## config.mk

```make
export PLATFORM = asap7
export DESIGN_NAME = wb_stage
export DESIGN_NICKNAME = d
export VERILOG_FILES = /design/src/rtl/wb_stage_pkg.sv /design/src/rtl/wb_stage.sv
export SDC_FILE = /design/constraint.sdc
export NUM_CORES = 1
export LEC_CHECK = 0
export BUFFER_PORTS_ARGS = -buffer_cell BUFx4_ASAP7_75t_R
export CORE_MARGIN = 1.5
export CORE_UTILIZATION = 48
export CORNER = TC
export CTS_CLUSTER_DIAMETER = 25
export DETAILED_ROUTE_END_ITERATION = 12
export MAX_ROUTING_LAYER = M5
export PLACE_DENSITY_LB_ADDON = 0.05
export SYNTH_ARGS = -nofsm -noshare
export SYNTH_HDL_FRONTEND = slang
export SYNTH_SLANG_ARGS = --single-unit
export TNS_END_PERCENT = 30
```

## constraint.sdc

```tcl
# times in ps, capacitances in fF
create_clock -name clk -period 295 [get_ports clk]
set_input_delay 29.5 -clock clk [delete_from_list [all_inputs] [get_ports clk]]
set_output_delay 29.5 -clock clk [all_outputs]
set_load 5 [all_outputs]
```

## src/rtl/wb_stage_pkg.sv

```systemverilog
// Shared core definitions for the write-back stage.
// Provides the load-wait FSM state type and the fixed constants used by
// branch-link writes and the load-timeout watchdog.
package wb_stage_pkg;

  typedef enum logic {
    ST_RUN       = 1'b0,
    ST_WAIT_LOAD = 1'b1
  } wb_state_e;

  // Architectural link register index for branch-and-link.
  localparam logic [4:0]  LINK_REG         = 5'd14;
  // Return address is the instruction after the branch.
  localparam logic [31:0] PC_LINK_OFFSET   = 32'd4;
  // Number of WAIT_LOAD cycles tolerated before the load is abandoned.
  localparam logic [7:0]  LOAD_TIMEOUT_MAX = 8'd255;

endpackage

```

## src/rtl/wb_stage.sv

```systemverilog
// Write-back stage: selects the register-file write, updates NZCV flags, keeps a two-deep write history.
// Latency: one clk from acceptance to the write port; a load missing its data waits in WAIT_LOAD.
// Backpressure: stall (combinational) freezes upstream while a load waits; inputs are ignored meanwhile.
//
// Ports:
//   clk, reset                 single clock, synchronous active-high reset
//   enable_reg_s, read_word_s, enable_write_s, Rd_s, res_s, pc_val_s,
//   link_s, set_s, condition_s, flags_in    instruction from the previous stage
//   d_data_read, d_data_valid  data-memory read return
//   reg_we, reg_waddr, reg_wdata  registered register-file write port
//   word_wb, word_wb_bef       last and second-to-last written values (forwarding)
//   flags                      architectural NZCV
//   stall                      freeze upstream
//   load_timeout               sticky error: a load never received its data
module wb_stage
  import wb_stage_pkg::*;
(
  input  logic               clk,
  input  logic               reset,
  input  logic               enable_reg_s,
  input  logic               read_word_s,
  input  logic               enable_write_s,
  input  logic [4:0]         Rd_s,
  input  logic signed [31:0] res_s,
  input  logic [31:0]        pc_val_s,
  input  logic               link_s,
  input  logic               set_s,
  input  logic               condition_s,
  input  logic [3:0]         flags_in,
  input  logic [31:0]        d_data_read,
  input  logic               d_data_valid,
  output logic               reg_we,
  output logic [4:0]         reg_waddr,
  output logic signed [31:0] reg_wdata,
  output logic signed [31:0] word_wb,
  output logic signed [31:0] word_wb_bef,
  output logic [3:0]         flags,
  output logic               stall,
  output logic               load_timeout
);

  wb_state_e          state_q, state_d;
  logic [7:0]         cnt_q, cnt_d;
  logic [4:0]         rd_lat_q, rd_lat_d;
  logic               reg_we_q, reg_we_d;
  logic [4:0]         reg_waddr_q, reg_waddr_d;
  logic signed [31:0] reg_wdata_q, reg_wdata_d;
  logic signed [31:0] word_wb_q, word_wb_d;
  logic signed [31:0] word_wb_bef_q, word_wb_bef_d;
  logic [3:0]         flags_q, flags_d;
  logic               load_timeout_q, load_timeout_d;

  logic               sel_we;
  logic [4:0]         sel_addr;
  logic [31:0]        sel_data;
  logic               is_load;

  always_comb begin
    state_d        = state_q;
    cnt_d          = cnt_q;
    rd_lat_d       = rd_lat_q;
    reg_we_d       = 1'b0;
    reg_waddr_d    = reg_waddr_q;
    reg_wdata_d    = reg_wdata_q;
    word_wb_d      = word_wb_q;
    word_wb_bef_d  = word_wb_bef_q;
    flags_d        = flags_q;
    load_timeout_d = load_timeout_q;
    stall          = 1'b0;

    // Write select: link beats load beats plain ALU write; stores never write.
    sel_we   = 1'b0;
    sel_addr = Rd_s;
    sel_data = res_s;
    if (link_s) begin
      sel_we   = 1'b1;
      sel_addr = LINK_REG;
      sel_data = pc_val_s + PC_LINK_OFFSET;
    end else if (read_word_s) begin
      sel_we   = 1'b1;
      sel_data = d_data_read;
    end else if (enable_reg_s && !enable_write_s) begin
      sel_we   = 1'b1;
    end

    is_load = condition_s && read_word_s && !link_s;

    // History follows what the register file actually received. WAIT_LOAD
    // never presents a write, so the history is frozen for the whole wait.
    if (reg_we_q) begin
      word_wb_d     = reg_wdata_q;
      word_wb_bef_d = word_wb_q;
    end

    case (state_q)
      ST_RUN: begin
        if (is_load && !d_data_valid) begin
          stall    = 1'b1;
          state_d  = ST_WAIT_LOAD;
          cnt_d    = 8'd0;
          rd_lat_d = Rd_s;
        end else if (condition_s) begin
          if (sel_we && (sel_addr != 5'd0)) begin
            reg_we_d    = 1'b1;
            reg_waddr_d = sel_addr;
            reg_wdata_d = sel_data;
          end
          if (set_s) begin
            flags_d = flags_in;
          end
        end
      end
      ST_WAIT_LOAD: begin
        if (d_data_valid) begin
          state_d = ST_RUN;
          if (rd_lat_q != 5'd0) begin
            reg_we_d    = 1'b1;
            reg_waddr_d = rd_lat_q;
            reg_wdata_d = d_data_read;
          end
        end else begin
          stall = 1'b1;
          cnt_d = cnt_q + 8'd1;
          // This is the last tolerated wait cycle: give up on the load.
          if (cnt_d == LOAD_TIMEOUT_MAX) begin
            load_timeout_d = 1'b1;
            state_d        = ST_RUN;
          end
        end
      end
      default: state_d = ST_RUN;
    endcase
  end

  always_ff @(posedge clk) begin
    if (reset) begin
      state_q        <= ST_RUN;
      cnt_q          <= 8'd0;
      rd_lat_q       <= 5'd0;
      reg_we_q       <= 1'b0;
      reg_waddr_q    <= 5'd0;
      reg_wdata_q    <= '0;
      word_wb_q      <= '0;
      word_wb_bef_q  <= '0;
      flags_q        <= 4'd0;
      load_timeout_q <= 1'b0;
    end else begin
      state_q        <= state_d;
      cnt_q          <= cnt_d;
      rd_lat_q       <= rd_lat_d;
      reg_we_q       <= reg_we_d;
      reg_waddr_q    <= reg_waddr_d;
      reg_wdata_q    <= reg_wdata_d;
      word_wb_q      <= word_wb_d;
      word_wb_bef_q  <= word_wb_bef_d;
      flags_q        <= flags_d;
      load_timeout_q <= load_timeout_d;
    end
  end

  assign reg_we       = reg_we_q;
  assign reg_waddr    = reg_waddr_q;
  assign reg_wdata    = reg_wdata_q;
  assign word_wb      = word_wb_q;
  assign word_wb_bef  = word_wb_bef_q;
  assign flags        = flags_q;
  assign load_timeout = load_timeout_q;

endmodule

```

Word level (Yosys, flattened, before mapping):

Cells that the tools add are included.

* add/sub/neg operators: 2
* equality and inequality tests: 8
* multiplexer cells: 33
* bitwise logic cells: 3
* reduce and logical (&&, ||, !) cells: 15

Operator list (count)
* 32-bit two-way mux: 7
* 32-bit one-hot mux with 2 select lines: 1
* 32-bit by 3-bit adder with 32-bit output, second input constant: 1
* 5-bit two-way mux: 6
* 8-bit two-way mux: 2
* 8-bit one-hot mux with 2 select lines: 1
* 1-bit two-way mux: 12
* 2-bit inequality test, second input constant: 6
* 5-bit one-hot mux with 2 select lines: 1
* 5-bit nonzero test: 2
* 8-bit by 1-bit adder with 8-bit output, second input constant: 1
* 8-bit == test, second input constant: 1
* 1-bit one-hot mux with 2 select lines: 3
* 1-bit logical AND: 5
* 5-bit AND reduction: 1
* 2-bit AND reduction: 2
* 4-bit AND reduction: 1
* 1-bit zero test: 3
* 1-bit NOT: 3
* 3-bit AND reduction: 1
* 2-bit by 1-bit inequality test with 1-bit output, second input constant: 1

* register bits after elaboration: 121
* logic and storage cells: 71

Longest topological paths before layout:

Gate-level depths: netlist (run 1).

* word-level depth: 10
* gate-level depth with buffers: 9
* mapped depth without buffers: 7

Worst setup path after synthesis (run 1):

No wires, ideal clock.

* kind: register to register
* start point: register state_q
* end point: register reg_wdata_q[31] (netlist: reg_wdata[31])
* setup time: 5.7 ps
* arrival time: 288.0 ps
* data required time: 289.3 ps
* path slack: 1.3 ps
* stages on the path, launching flop included: 10
* path buffers: 2
* period minus slack after synthesis: 293.7 ps
* cell sequence: DFFHQNx1 BUFx6f AND2x2 OA31x2 AO33x2 BUFx6f NAND2x2 INVx5 OA211x2 AO21x2

* longest elaborated chain between the ends: 3
* elaborated cells on any way between the ends: 8
* those cells by class: 5 x eq/ne; 1 x mux; 1 x bitwise; 1 x reduce/logical

RTL lines
* from (decl): line wb_stage.sv:42 `wb_state_e state_q, state_d;`
* from (signal assigned): line wb_stage.sv:148 `state_q <= state_d;`
* 1-bit NOT (no source line)
* 2-bit inequality test (no source line)
* 5-bit AND reduction (no source line)
* to (signal assigned): line wb_stage.sv:153 `reg_wdata_q <= reg_wdata_d;`
* to (decl): line wb_stage.sv:47 `logic signed [31:0] reg_wdata_q, reg_wdata_d;`

Parallel ways exist; a longest one is shown, timed or not.
A chain may end at the register's enable or synchronous reset.

Worst setup path after layout (run 1):

* start point: register rd_lat_q[1]
* end point: register reg_wdata_q[18] (netlist: reg_wdata[18])

* longest elaborated chain between the ends: 3

RTL lines
* from (decl): line wb_stage.sv:44 `logic [4:0] rd_lat_q, rd_lat_d;`
* from (signal assigned): line wb_stage.sv:150 `rd_lat_q <= rd_lat_d;`
* 5-bit nonzero test: line wb_stage.sv:116 `if (rd_lat_q != 5'd0) begin`
* 2-bit by 1-bit inequality test with 1-bit output (no source line)
* 5-bit AND reduction (no source line)

Every way passes these cells.

==> qor.txt, run 1 <==
DR WL M3 -> 1189 um
Rel. slew slack -> 64.92%
Rows -> 51
Fin crit period -> 288.2 ps
Area Overhead vs Synth -> 36.30%
IO buf count -> 221
Worst path slowest cell -> DFFHQNx1
Hold Path Class -> input port to flop
H-Tree Depth -> 4
Worst skew pair latency -> 83 ps
Crit path cell chain -> AND5x1 > INVx1 > AO33x2 > NAND2x2 > INVx5 > AO32x1 > AO21x1 > BUFx2
Most frequent cells in the layout -> BUFx4 (221), INVx1 (127), DFFHQNx1 (119), NAND2x1 (86), OA211x2 (83)
Crit-path max FO -> 9
Vias -> 7,952
Flops & latches, synth -> 121
First-pass GRT wire length -> 3855 um
Required @ worst endpoint -> 372 ps
Tightest Pin Transition -> 112.2 ps
Routed length per placed instance -> 2.251 um
Status -> completed
Critical Path AT -> 365 ps
Largest net degree at the start of global routing -> 77
Diodes inserted -> 0
DRC viols -> 0
Critical path class -> flop to flop
Hpwl dp -> 1976 um
Filler Cell Count -> 1,004
Syn Nets -> 876
VDD IR max -> 4.775 mV
Placed Area -> 118.4 um^2
Worst-case clock buffer depth -> 2
Max Fclk -> 3470 MHz
M4 WL -> 238 um
Max Cap Viol -> 0
Critical Path Start Type -> flop
Final Setup Violations -> 0
Remaining Overflow, GRT -> 0
Period utilization -> 97.70%
Reg-to-reg slack, setup -> 7 ps
Clock Pin Slew Worst Setup and Hold Paths -> 15 ps
Horiz. Die Dim -> 16.98 um
Post-Syn Instances -> 762
Root buf cell -> BUFx4
RSZ-0062 raised after global routing -> false
Global Route Usage Sum -> 13.63%
Inst Count DP -> 1,060
Finished Layout Cells -> 1,127
Layout cell share with drive strength beyond 1 -> 49.56%
CTS tree -> done
Vias/cell -> 7.056
Mapped Area -> 93.84 um^2
First-pass DRT Iterations -> 4
Hold Violations, Final -> 0
Drt initial violations -> 233
Cell Pwr Density -> 11,850 nW/um^2
Starting Density -> 48.91%
GPL Wtd Cong -> 0.6864
Pre-CTS setup slack -> -2.553 ps
Lkg Pwr -> 124.8 nW
CTS sink count -> 121
Ports -> 222
Wl on M2 -> 918 um
Final antenna-violating net count -> 0
Warning count from the yosys run -> 1
Commonest non-fill, non-tap cell in the layout -> BUFx4
Full die area -> 288.4 um^2
Worst Skew -> 5.413 ps
Average cell area after synthesis -> 0.1231 um^2
DRT Wirelength -> 2537 um
Final setup margin -> 6.795 ps
Setup total negative slack -> 0 ps
Total CTS buffers -> 17
CP max stage delay -> 64 ps
Hold WS -> 4.444 ps
Die Ht -> 16.98 um
Sequential cell area fraction in the yosys report -> 37.60%
Netlist cell types -> 34
Fin area -> 127.9 um^2
Nets -> 1,127
Setup crit end kind -> flop
Vias in the first global route -> 7,616
Final Max Slew Viols -> 0
Core area -> 191.8 um^2
## cell usage after synthesis
| cell | number | area (um^2) |
|---|---|---|
| AND4x1 | 17 | 1.735 |
| AND3x1 | 27 | 2.362 |
| OA31x2 | 1 | 0.2187 |
| OA211x2 | 83 | 9.681 |
| NOR2x1 | 14 | 1.225 |
| AO221x1 | 14 | 2.041 |
| OR5x1 | 1 | 0.1166 |
| AO33x2 | 1 | 0.1458 |
| OR4x1 | 6 | 0.6124 |
| NAND2x1 | 86 | 7.523 |
| OR3x1 | 14 | 1.225 |
| AND5x1 | 7 | 0.8165 |
| OAI22x1 | 2 | 0.2916 |
| AOI21x1 | 8 | 0.9331 |
| OAI21x1 | 6 | 0.6998 |
| AOI211x1 | 3 | 0.5249 |
| AO21x1 | 39 | 3.412 |
| AO31x2 | 1 | 0.2333 |
| AO22x1 | 12 | 1.575 |
| AO32x1 | 17 | 1.983 |
| AO21x2 | 1 | 0.1021 |
| AND2x2 | 15 | 1.312 |
| INVx1 | 130 | 5.686 |
| OA33x2 | 1 | 0.1458 |
| BUFx6f | 3 | 0.4374 |
| BUFx2 | 53 | 3.864 |
| XNOR2x2 | 8 | 1.283 |
| OR2x2 | 8 | 0.6998 |
| XOR2x2 | 19 | 3.047 |
| OA21x2 | 40 | 4.082 |
| INVx5 | 1 | 0.1021 |
| OA22x2 | 2 | 0.2916 |
| NAND2x2 | 1 | 0.1458 |
| DFFHQNx1 | 121 | 35.28 |
## worst max-delay path, delay by kind of cell (launching register included)
family	cells	cell delay (ps)
buffers and inverters	3	42
and+or+nand+nor	2	71
AOI/OAI and AO/OA	3	103
DFF	1	64
## flip-flops by register name, indices dropped and copies added, names as in the netlist
signal        flops
flags             4
load_timeout      1
rd_lat_q          5
reg_waddr         5
state_q           1
cnt_q             8
word_wb_bef      32
reg_wdata        32
word_wb          32
reg_we            1
## layout make-up
type | instances | area [um^2] | share of cell area [%]
clock inverter | 8 | 1.210 | 0.9462
timing repair buffer | 288 | 29.00 | 22.67
clock buffer | 23 | 5.059 | 3.956
sequential | 121 | 35.33 | 27.62
inverter | 131 | 5.832 | 4.560
multi-input combinational | 454 | 48.49 | 37.92
tap | 102 | 2.974 | 2.326
## timing repair
action | in CTS | in global routing
setup endpoints to repair | 2 | 3
hold buffers | 26 | 7
hold endpoints to repair | 22 | 7
pin swaps | 0 | 1
gates cloned | 1 | 1
setup buffers | 0 | 1
resized for setup | 3 | 2
## final timing paths
check	endpoint	cells past startpoint	from
hold / removal	rd_lat_q[1]$_SDFFE_PP0P_	3	Rd_s[1]
setup reg to reg	reg_wdata[18]$_SDFFE_PP0P_	8	rd_lat_q[1]$_SDFFE_PP0P_
setup / recovery	reg_wdata[18]$_SDFFE_PP0P_	8	rd_lat_q[1]$_SDFFE_PP0P_
hold reg to reg	load_timeout$_SDFFE_PP0P_	1	load_timeout$_SDFFE_PP0P_
## cell families after synthesis
logic type	count (synthesis)	synth area share [%]
AO/OA/AOI/OAI	231	28.09
AND/OR/NAND/NOR	196	18.94
buffers and inverters	187	10.75
flip-flops	121	37.60
XOR/XNOR	27	4.615
## layer usage
| layer | GRT usage (%) | share of wire, % |
|---|---|---|
| M2 | 22.13 | 36 |
| M3 | 19.86 | 47 |
| M4 | 4.028 | 9.4 |
| M5 | 5.530 | 7.5 |
| M6 | - | 0 |
| M7 | - | 0 |
## power by group
part | total [mW] | internal [mW] | switching, mW
combinational | 0.364 | 0.186 | 0.178
sequential | 0.554 | 0.535 | 0.0186
clock | 0.598 | 0.376 | 0.222
## stage by stage
stage	utilization [%]	power (mW)
final	66.67	1.516
after global routing	66.67	1.553
after CTS	66.17	1.519
after detailed placement	61.73	0.9211
after global placement	61.73	0.9175
after floorplan	-	0.7932
(Power assumes the default switching activity.)
==> run 2, diff against run 1 <==
--- a/config.mk
+++ b/config.mk
@@ -7,7 +7,7 @@
 export LEC_CHECK = 0
 export BUFFER_PORTS_ARGS = -buffer_cell BUFx4_ASAP7_75t_R
 export CORE_MARGIN = 1.5
-export CORE_UTILIZATION = 48
+export CORE_UTILIZATION = 35
 export CORNER = TC
 export CTS_CLUSTER_DIAMETER = 25
 export DETAILED_ROUTE_END_ITERATION = 12
==> qor.txt, run 2 (synthesis results as in run 1) <==
Status -> finished, violations left
Violated checks -> setup timing
Number of buffers and inverters on the critical path -> 2
Filler Cell Count -> 1,454
FF-to-FF Start -> state_q$_SDFF_PP0_
CTS sink count -> 121
Lkg Pwr -> 128.4 nW
CTS tree -> done
Global Route Usage Sum -> 10.80%
Die Ht -> 19.37 um
Final antenna-violating net count -> 0
DRC viols -> 0
Final Setup Violations -> 3
Crit-path max FO -> 6
Critical path class -> flop to flop
Period utilization -> 100.8%
R2R cell count -> 8
Switching power -> 0.4373 mW
CP max stage delay -> 70 ps
Int Pwr -> 1.138 mW
Max Fclk -> 3363 MHz
Commonest non-fill, non-tap cell in the layout -> BUFx4
Critical Path Start Type -> flop
Largest net degree at the start of global routing -> 66
Sw Ratio -> 27.77%
Reg-to-reg slack, setup -> -2 ps
Sequential power share -> 35.1%
Logic pwr share -> 23.5%
VDD IR max -> 5.220 mV
RR Endpoint -> reg_wdata[31]$_SDFFE_PP0P_
Critical Path AT -> 374 ps
Clock Pin Slew Worst Setup and Hold Paths -> 16 ps
Core area -> 264.2 um^2
Horiz. Die Dim -> 19.37 um
Setup crit end kind -> flop
Root buf cell -> BUFx4
Max Cap Viol -> 0
Drt initial violations -> 262
Diodes inserted -> 0
Worst path slowest cell -> DFFHQNx2
Nets -> 1,151
Cell Pwr Density -> 12,030 nW/um^2
Fin area -> 130.9 um^2
DRT Wirelength -> 2614 um
Worst Skew -> 6.377 ps
Routed length per placed instance -> 2.234 um
Cell depth of the worst setup path -> 8
Layout Utilization -> 49.56%
Crit path cell chain -> BUFx6f > AND2x4 > OA31x2 > AO33x2 > NAND2x2 > INVx5 > OA211x2 > AO21x2
Total CTS buffers -> 17
Hold WS -> 3.105 ps
Final setup margin -> -2.368 ps
Vias/cell -> 6.683
Placed Area -> 119.7 um^2
Family with the most delay on the worst path -> compound AO/OA/AOI/OAI gates
Starting Density -> 35.52%
Remaining Overflow, GRT -> 0
Layout cell share with drive strength beyond 1 -> 50.67%
RSZ-0062 raised after global routing -> true
First-pass DRT Iterations -> 4
H-Tree Depth -> 4
Vias -> 7,819
First-pass GRT wire length -> 3920 um
CP Launch Point -> state_q$_SDFF_PP0_
Hpwl dp -> 2079 um
Setup total negative slack -> -4.635 ps
Hold Path Class -> input port to flop
Ports -> 222
Vias in the first global route -> 7,141
Worst-case clock buffer depth -> 2
IO buf count -> 221
Rows -> 60
Pre-CTS setup slack -> 8.875 ps
Fin crit period -> 297.4 ps
Most frequent cells in the layout -> BUFx4 (221), INVx1 (127), DFFHQNx1 (119), NAND2x1 (86), OA211x2 (83)
Area Overhead vs Synth -> 39.53%
Required @ worst endpoint -> 371 ps
Worst skew pair latency -> 84 ps
Full die area -> 375.3 um^2
Rel. slew slack -> 60.13%
Clock power share -> 41.4%
GPL Wtd Cong -> 0.5690
Final Max Slew Viols -> 0
Tightest Pin Transition -> 127.6 ps
Hold Violations, Final -> 0
Last element of the critical path -> reg_wdata[31]$_SDFFE_PP0P_
## run 2: cell types whose count changed in the layout (fill, tap and decap cells not counted), sizes merged
cell  change
INV       +1
BUF      +24
## run 2: worst reg2reg max path, stage by stage (launching register included)
cell	delay, ps
DFFHQNx2	70
BUFx6f	26
AND2x4	19
OA31x2	26
AO33x2	53
NAND2x2	22
INVx5	12
OA211x2	36
AO21x2	25
## run 2: timing repair
item	in CTS	in global routing
resized for setup	11	5
pin swaps	3	3
hold buffers	32	9
endpoints found under the hold margin	21	9
cloned	0	0
setup endpoints to repair	2	21
setup buffers	4	5
## run 2: power by group through the flow
stage               clock [mW]  combinational (mW)  sequential, mW
finish                   0.652               0.370           0.553
global placement             0               0.358           0.568
detailed placement           0               0.357           0.569
floorplan                    0               0.227           0.566
global route             0.677               0.387           0.554
CTS                      0.660               0.369           0.553
## run 2: how the worst min path moves through the flow
stage / startpoint / to / slack, ps / cells past startpoint
after floorplan: Rd_s[0] / rd_lat_q[0]$_SDFFE_PP0P_ / 49 / 1
after global routing: d_data_read[24] / reg_wdata[24]$_SDFFE_PP0P_ / 0.5 / 4
final: d_data_read[22] / reg_wdata[22]$_SDFFE_PP0P_ / 3 / 4
after CTS: d_data_read[25] / reg_wdata[25]$_SDFFE_PP0P_ / 0.02 / 3
after detailed placement: load_timeout$_SDFFE_PP0P_ / load_timeout$_SDFFE_PP0P_ / 55 / 1
after global placement: load_timeout$_SDFFE_PP0P_ / load_timeout$_SDFFE_PP0P_ / 54 / 1
## run 2: layer usage
| metal | vias up | GRT usage (%) | routed length (um) |
|---|---|---|---|
| M1 | 3174 | - | - |
| M2 | 4080 | 21.09 | 1169 |
| M3 | 437 | 13.60 | 1065 |
| M4 | 128 | 3.234 | 227 |
| M5 | 0 | 3.297 | 150 |
| M6 | 0 | - | 0 |
| M7 | - | - | 0 |
## run 2: final cells by class
| type | instances | area (um^2) | area share, % |
|---|---|---|---|
| Multi-Input combinational cell | 454 | 48.54 | 37.07 |
| Sequential cell | 121 | 35.33 | 26.98 |
| Clock inverter | 9 | 1.414 | 1.080 |
| Timing Repair Buffer | 312 | 30.88 | 23.59 |
| Tap cell | 120 | 3.499 | 2.673 |
| Inverter | 131 | 5.832 | 4.454 |
| Clock buffer | 23 | 5.438 | 4.154 |
## run 2: metrics by stage
step	instances	total power [mW]
global placement	1088	0.9266
floorplan	762	0.7932
finish	1170	1.575
detailed placement	1088	0.9261
global route	1170	1.618
CTS	1156	1.582
==> run 3, diff against run 2 <==
--- a/config.mk
+++ b/config.mk
@@ -12,7 +12,7 @@
 export CTS_CLUSTER_DIAMETER = 25
 export DETAILED_ROUTE_END_ITERATION = 12
 export MAX_ROUTING_LAYER = M5
-export PLACE_DENSITY_LB_ADDON = 0.05
+export SLEW_MARGIN = 30
 export SYNTH_ARGS = -nofsm -noshare
 export SYNTH_HDL_FRONTEND = slang
 export SYNTH_SLANG_ARGS = --single-unit
==> qor.txt, run 3 (synthesis results as in run 1) <==
Remaining Overflow, GRT -> 0
Layout cell share with drive strength beyond 1 -> 50.38%
Period utilization -> 102.3%
GPL Wtd Cong -> 0.6420
Ports -> 222
Lkg Pwr -> 126.4 nW
Cell Pwr Density -> 11,410 nW/um^2
Fin crit period -> 301.8 ps
Hpwl dp -> 2068 um
Die Ht -> 19.37 um
Clock Pin Slew Worst Setup and Hold Paths -> 17 ps
Rel. slew slack -> 70.30%
Rows -> 60
Setup total negative slack -> -10.83 ps
Total CTS buffers -> 17
Filler Cell Count -> 1,403
Hold Violations, Final -> 0
Starting Density -> 35.52%
Final Setup Violations -> 4
Finished Layout Cells -> 1,162
Worst-case clock buffer depth -> 2
DRT Wirelength -> 2664 um
H-Tree Depth -> 4
RSZ-0062 raised after global routing -> true
Layout Utilization -> 49.54%
Diodes inserted -> 0
Inst Count DP -> 1,082
Final Power -> 1.494 mW
Final antenna-violating net count -> 0
Required @ worst endpoint -> 372 ps
Drt initial violations -> 175
Most frequent cells in the layout -> BUFx4 (221), INVx1 (127), DFFHQNx1 (119), NAND2x1 (86), OA211x2 (83)
CTS tree -> done
Horiz. Die Dim -> 19.37 um
Area of the multi-input gates -> 48.55 um^2
Critical Path Start Type -> flop
Critical path class -> flop to flop
Area Overhead vs Synth -> 39.47%
Vias/cell -> 6.799
Critical Path AT -> 378 ps
Final Max Slew Viols -> 0
Core area -> 264.2 um^2
Register area -> 35.33 um^2
Worst skew pair latency -> 84 ps
Final setup margin -> -6.775 ps
IO buf count -> 221
Global Route Usage Sum -> 10.78%
Vias in the first global route -> 7,288
Status -> finished, violations left
Max Fclk -> 3314 MHz
Crit-path max FO -> 6
VDD IR max -> 5.748 mV
Max Cap Viol -> 0
Routed length per placed instance -> 2.293 um
Nets -> 1,143
Vias -> 7,900
CTS sink count -> 121
First-pass DRT Iterations -> 4
Full die area -> 375.3 um^2
Tightest Pin Transition -> 95.03 ps
Root buf cell -> BUFx4
Worst Skew -> 5.303 ps
Largest net degree at the start of global routing -> 130
Hold Path Class -> input port to flop
Commonest non-fill, non-tap cell in the layout -> BUFx4
DRC viols -> 0
Setup crit end kind -> flop
Violated checks -> setup timing
First-pass GRT wire length -> 3911 um
-- run 3: cell count changes in the layout (fill, tap and decap cells not counted), moves of 2 or more --
| cell | delta |
|---|---|
| BUFx3 | -4 |
| INVx6 | -5 |
| BUFx2 | -2 |
| INVx3 | +2 |
| CKINVDCx6p67 | +4 |
| BUFx24 | -2 |
| BUFx6f | -3 |
| INVx2 | -2 |
| INVx5 | +3 |
| CKINVDCx5p33 | +2 |
-- run 3: where the power goes --
part | leakage, nW | switching, mW | internal [mW]
sequential | 27.2 | 0.0190 | 0.534
combinational | 91.3 | 0.179 | 0.190
clock | 7.89 | 0.256 | 0.316
total | 126 | 0.454 | 1.04
-- run 3: final cells by class --
class,instances,area share [%]
flip-flops and latches,121,26.99
clock buffers,19,3.064
multi-input cells,454,37.10
clock inverters,13,2.406
inverters,131,4.501
well taps,120,2.674
repair buffers,304,23.26
-- run 3: metal layers --
layer | vias up | track usage, % | wire [um]
M3 | 473 | 14.23 | 1111
M5 | 0 | 3.641 | 172
M7 | - | - | 0
M4 | 136 | 2.909 | 240
M6 | 0 | - | 0
M2 | 4133 | 20.24 | 1140
M1 | 3158 | - | -
-- run 3: final timing paths --
kind                                  start                    endpoint  slack (ps)  depth (start not counted)
setup / recovery         state_q$_SDFF_PP0_  reg_wdata[31]$_SDFFE_PP0P_          -7                          8
hold reg to reg   load_timeout$_SDFFE_PP0P_   load_timeout$_SDFFE_PP0P_          53                          1
setup reg to reg         state_q$_SDFF_PP0_  reg_wdata[31]$_SDFFE_PP0P_          -7                          8
hold / removal              d_data_read[26]  reg_wdata[26]$_SDFFE_PP0P_           3                          4
-- run 3: per-stage QoR --
stage / instance area [um^2] / setup slack [ps] / hold WS, ps
finish: 130.9 / -6.775 / 3.428
global route: 130.9 / -14.01 / 0.2410
CTS: 129.9 / -7.289 / 0.5062
detailed placement: 119.0 / -7.873 / 54.43
global placement: 119.0 / -5.637 / 53.75
floorplan: 93.84 / 1.323 / 48.90
-- run 3: worst max-delay path, stage by stage, from the launching register on --
cell      delay (ps)
DFFHQNx2          72
BUFx6f            27
AND2x4            19
OA31x2            26
AO33x2            52
NAND2x2           25
INVx5             10
OA211x2           35
AO21x2            25
-- run 3: timing repair --
item / in CTS / in global routing
endpoints found under the hold margin: 23 / 6
endpoints found under the setup margin: 2 / 24
cloned: 1 / 1
setup buffers: 6 / 0
hold buffers: 34 / 6
resized for setup: 16 / 7
pin swaps: 5 / 1
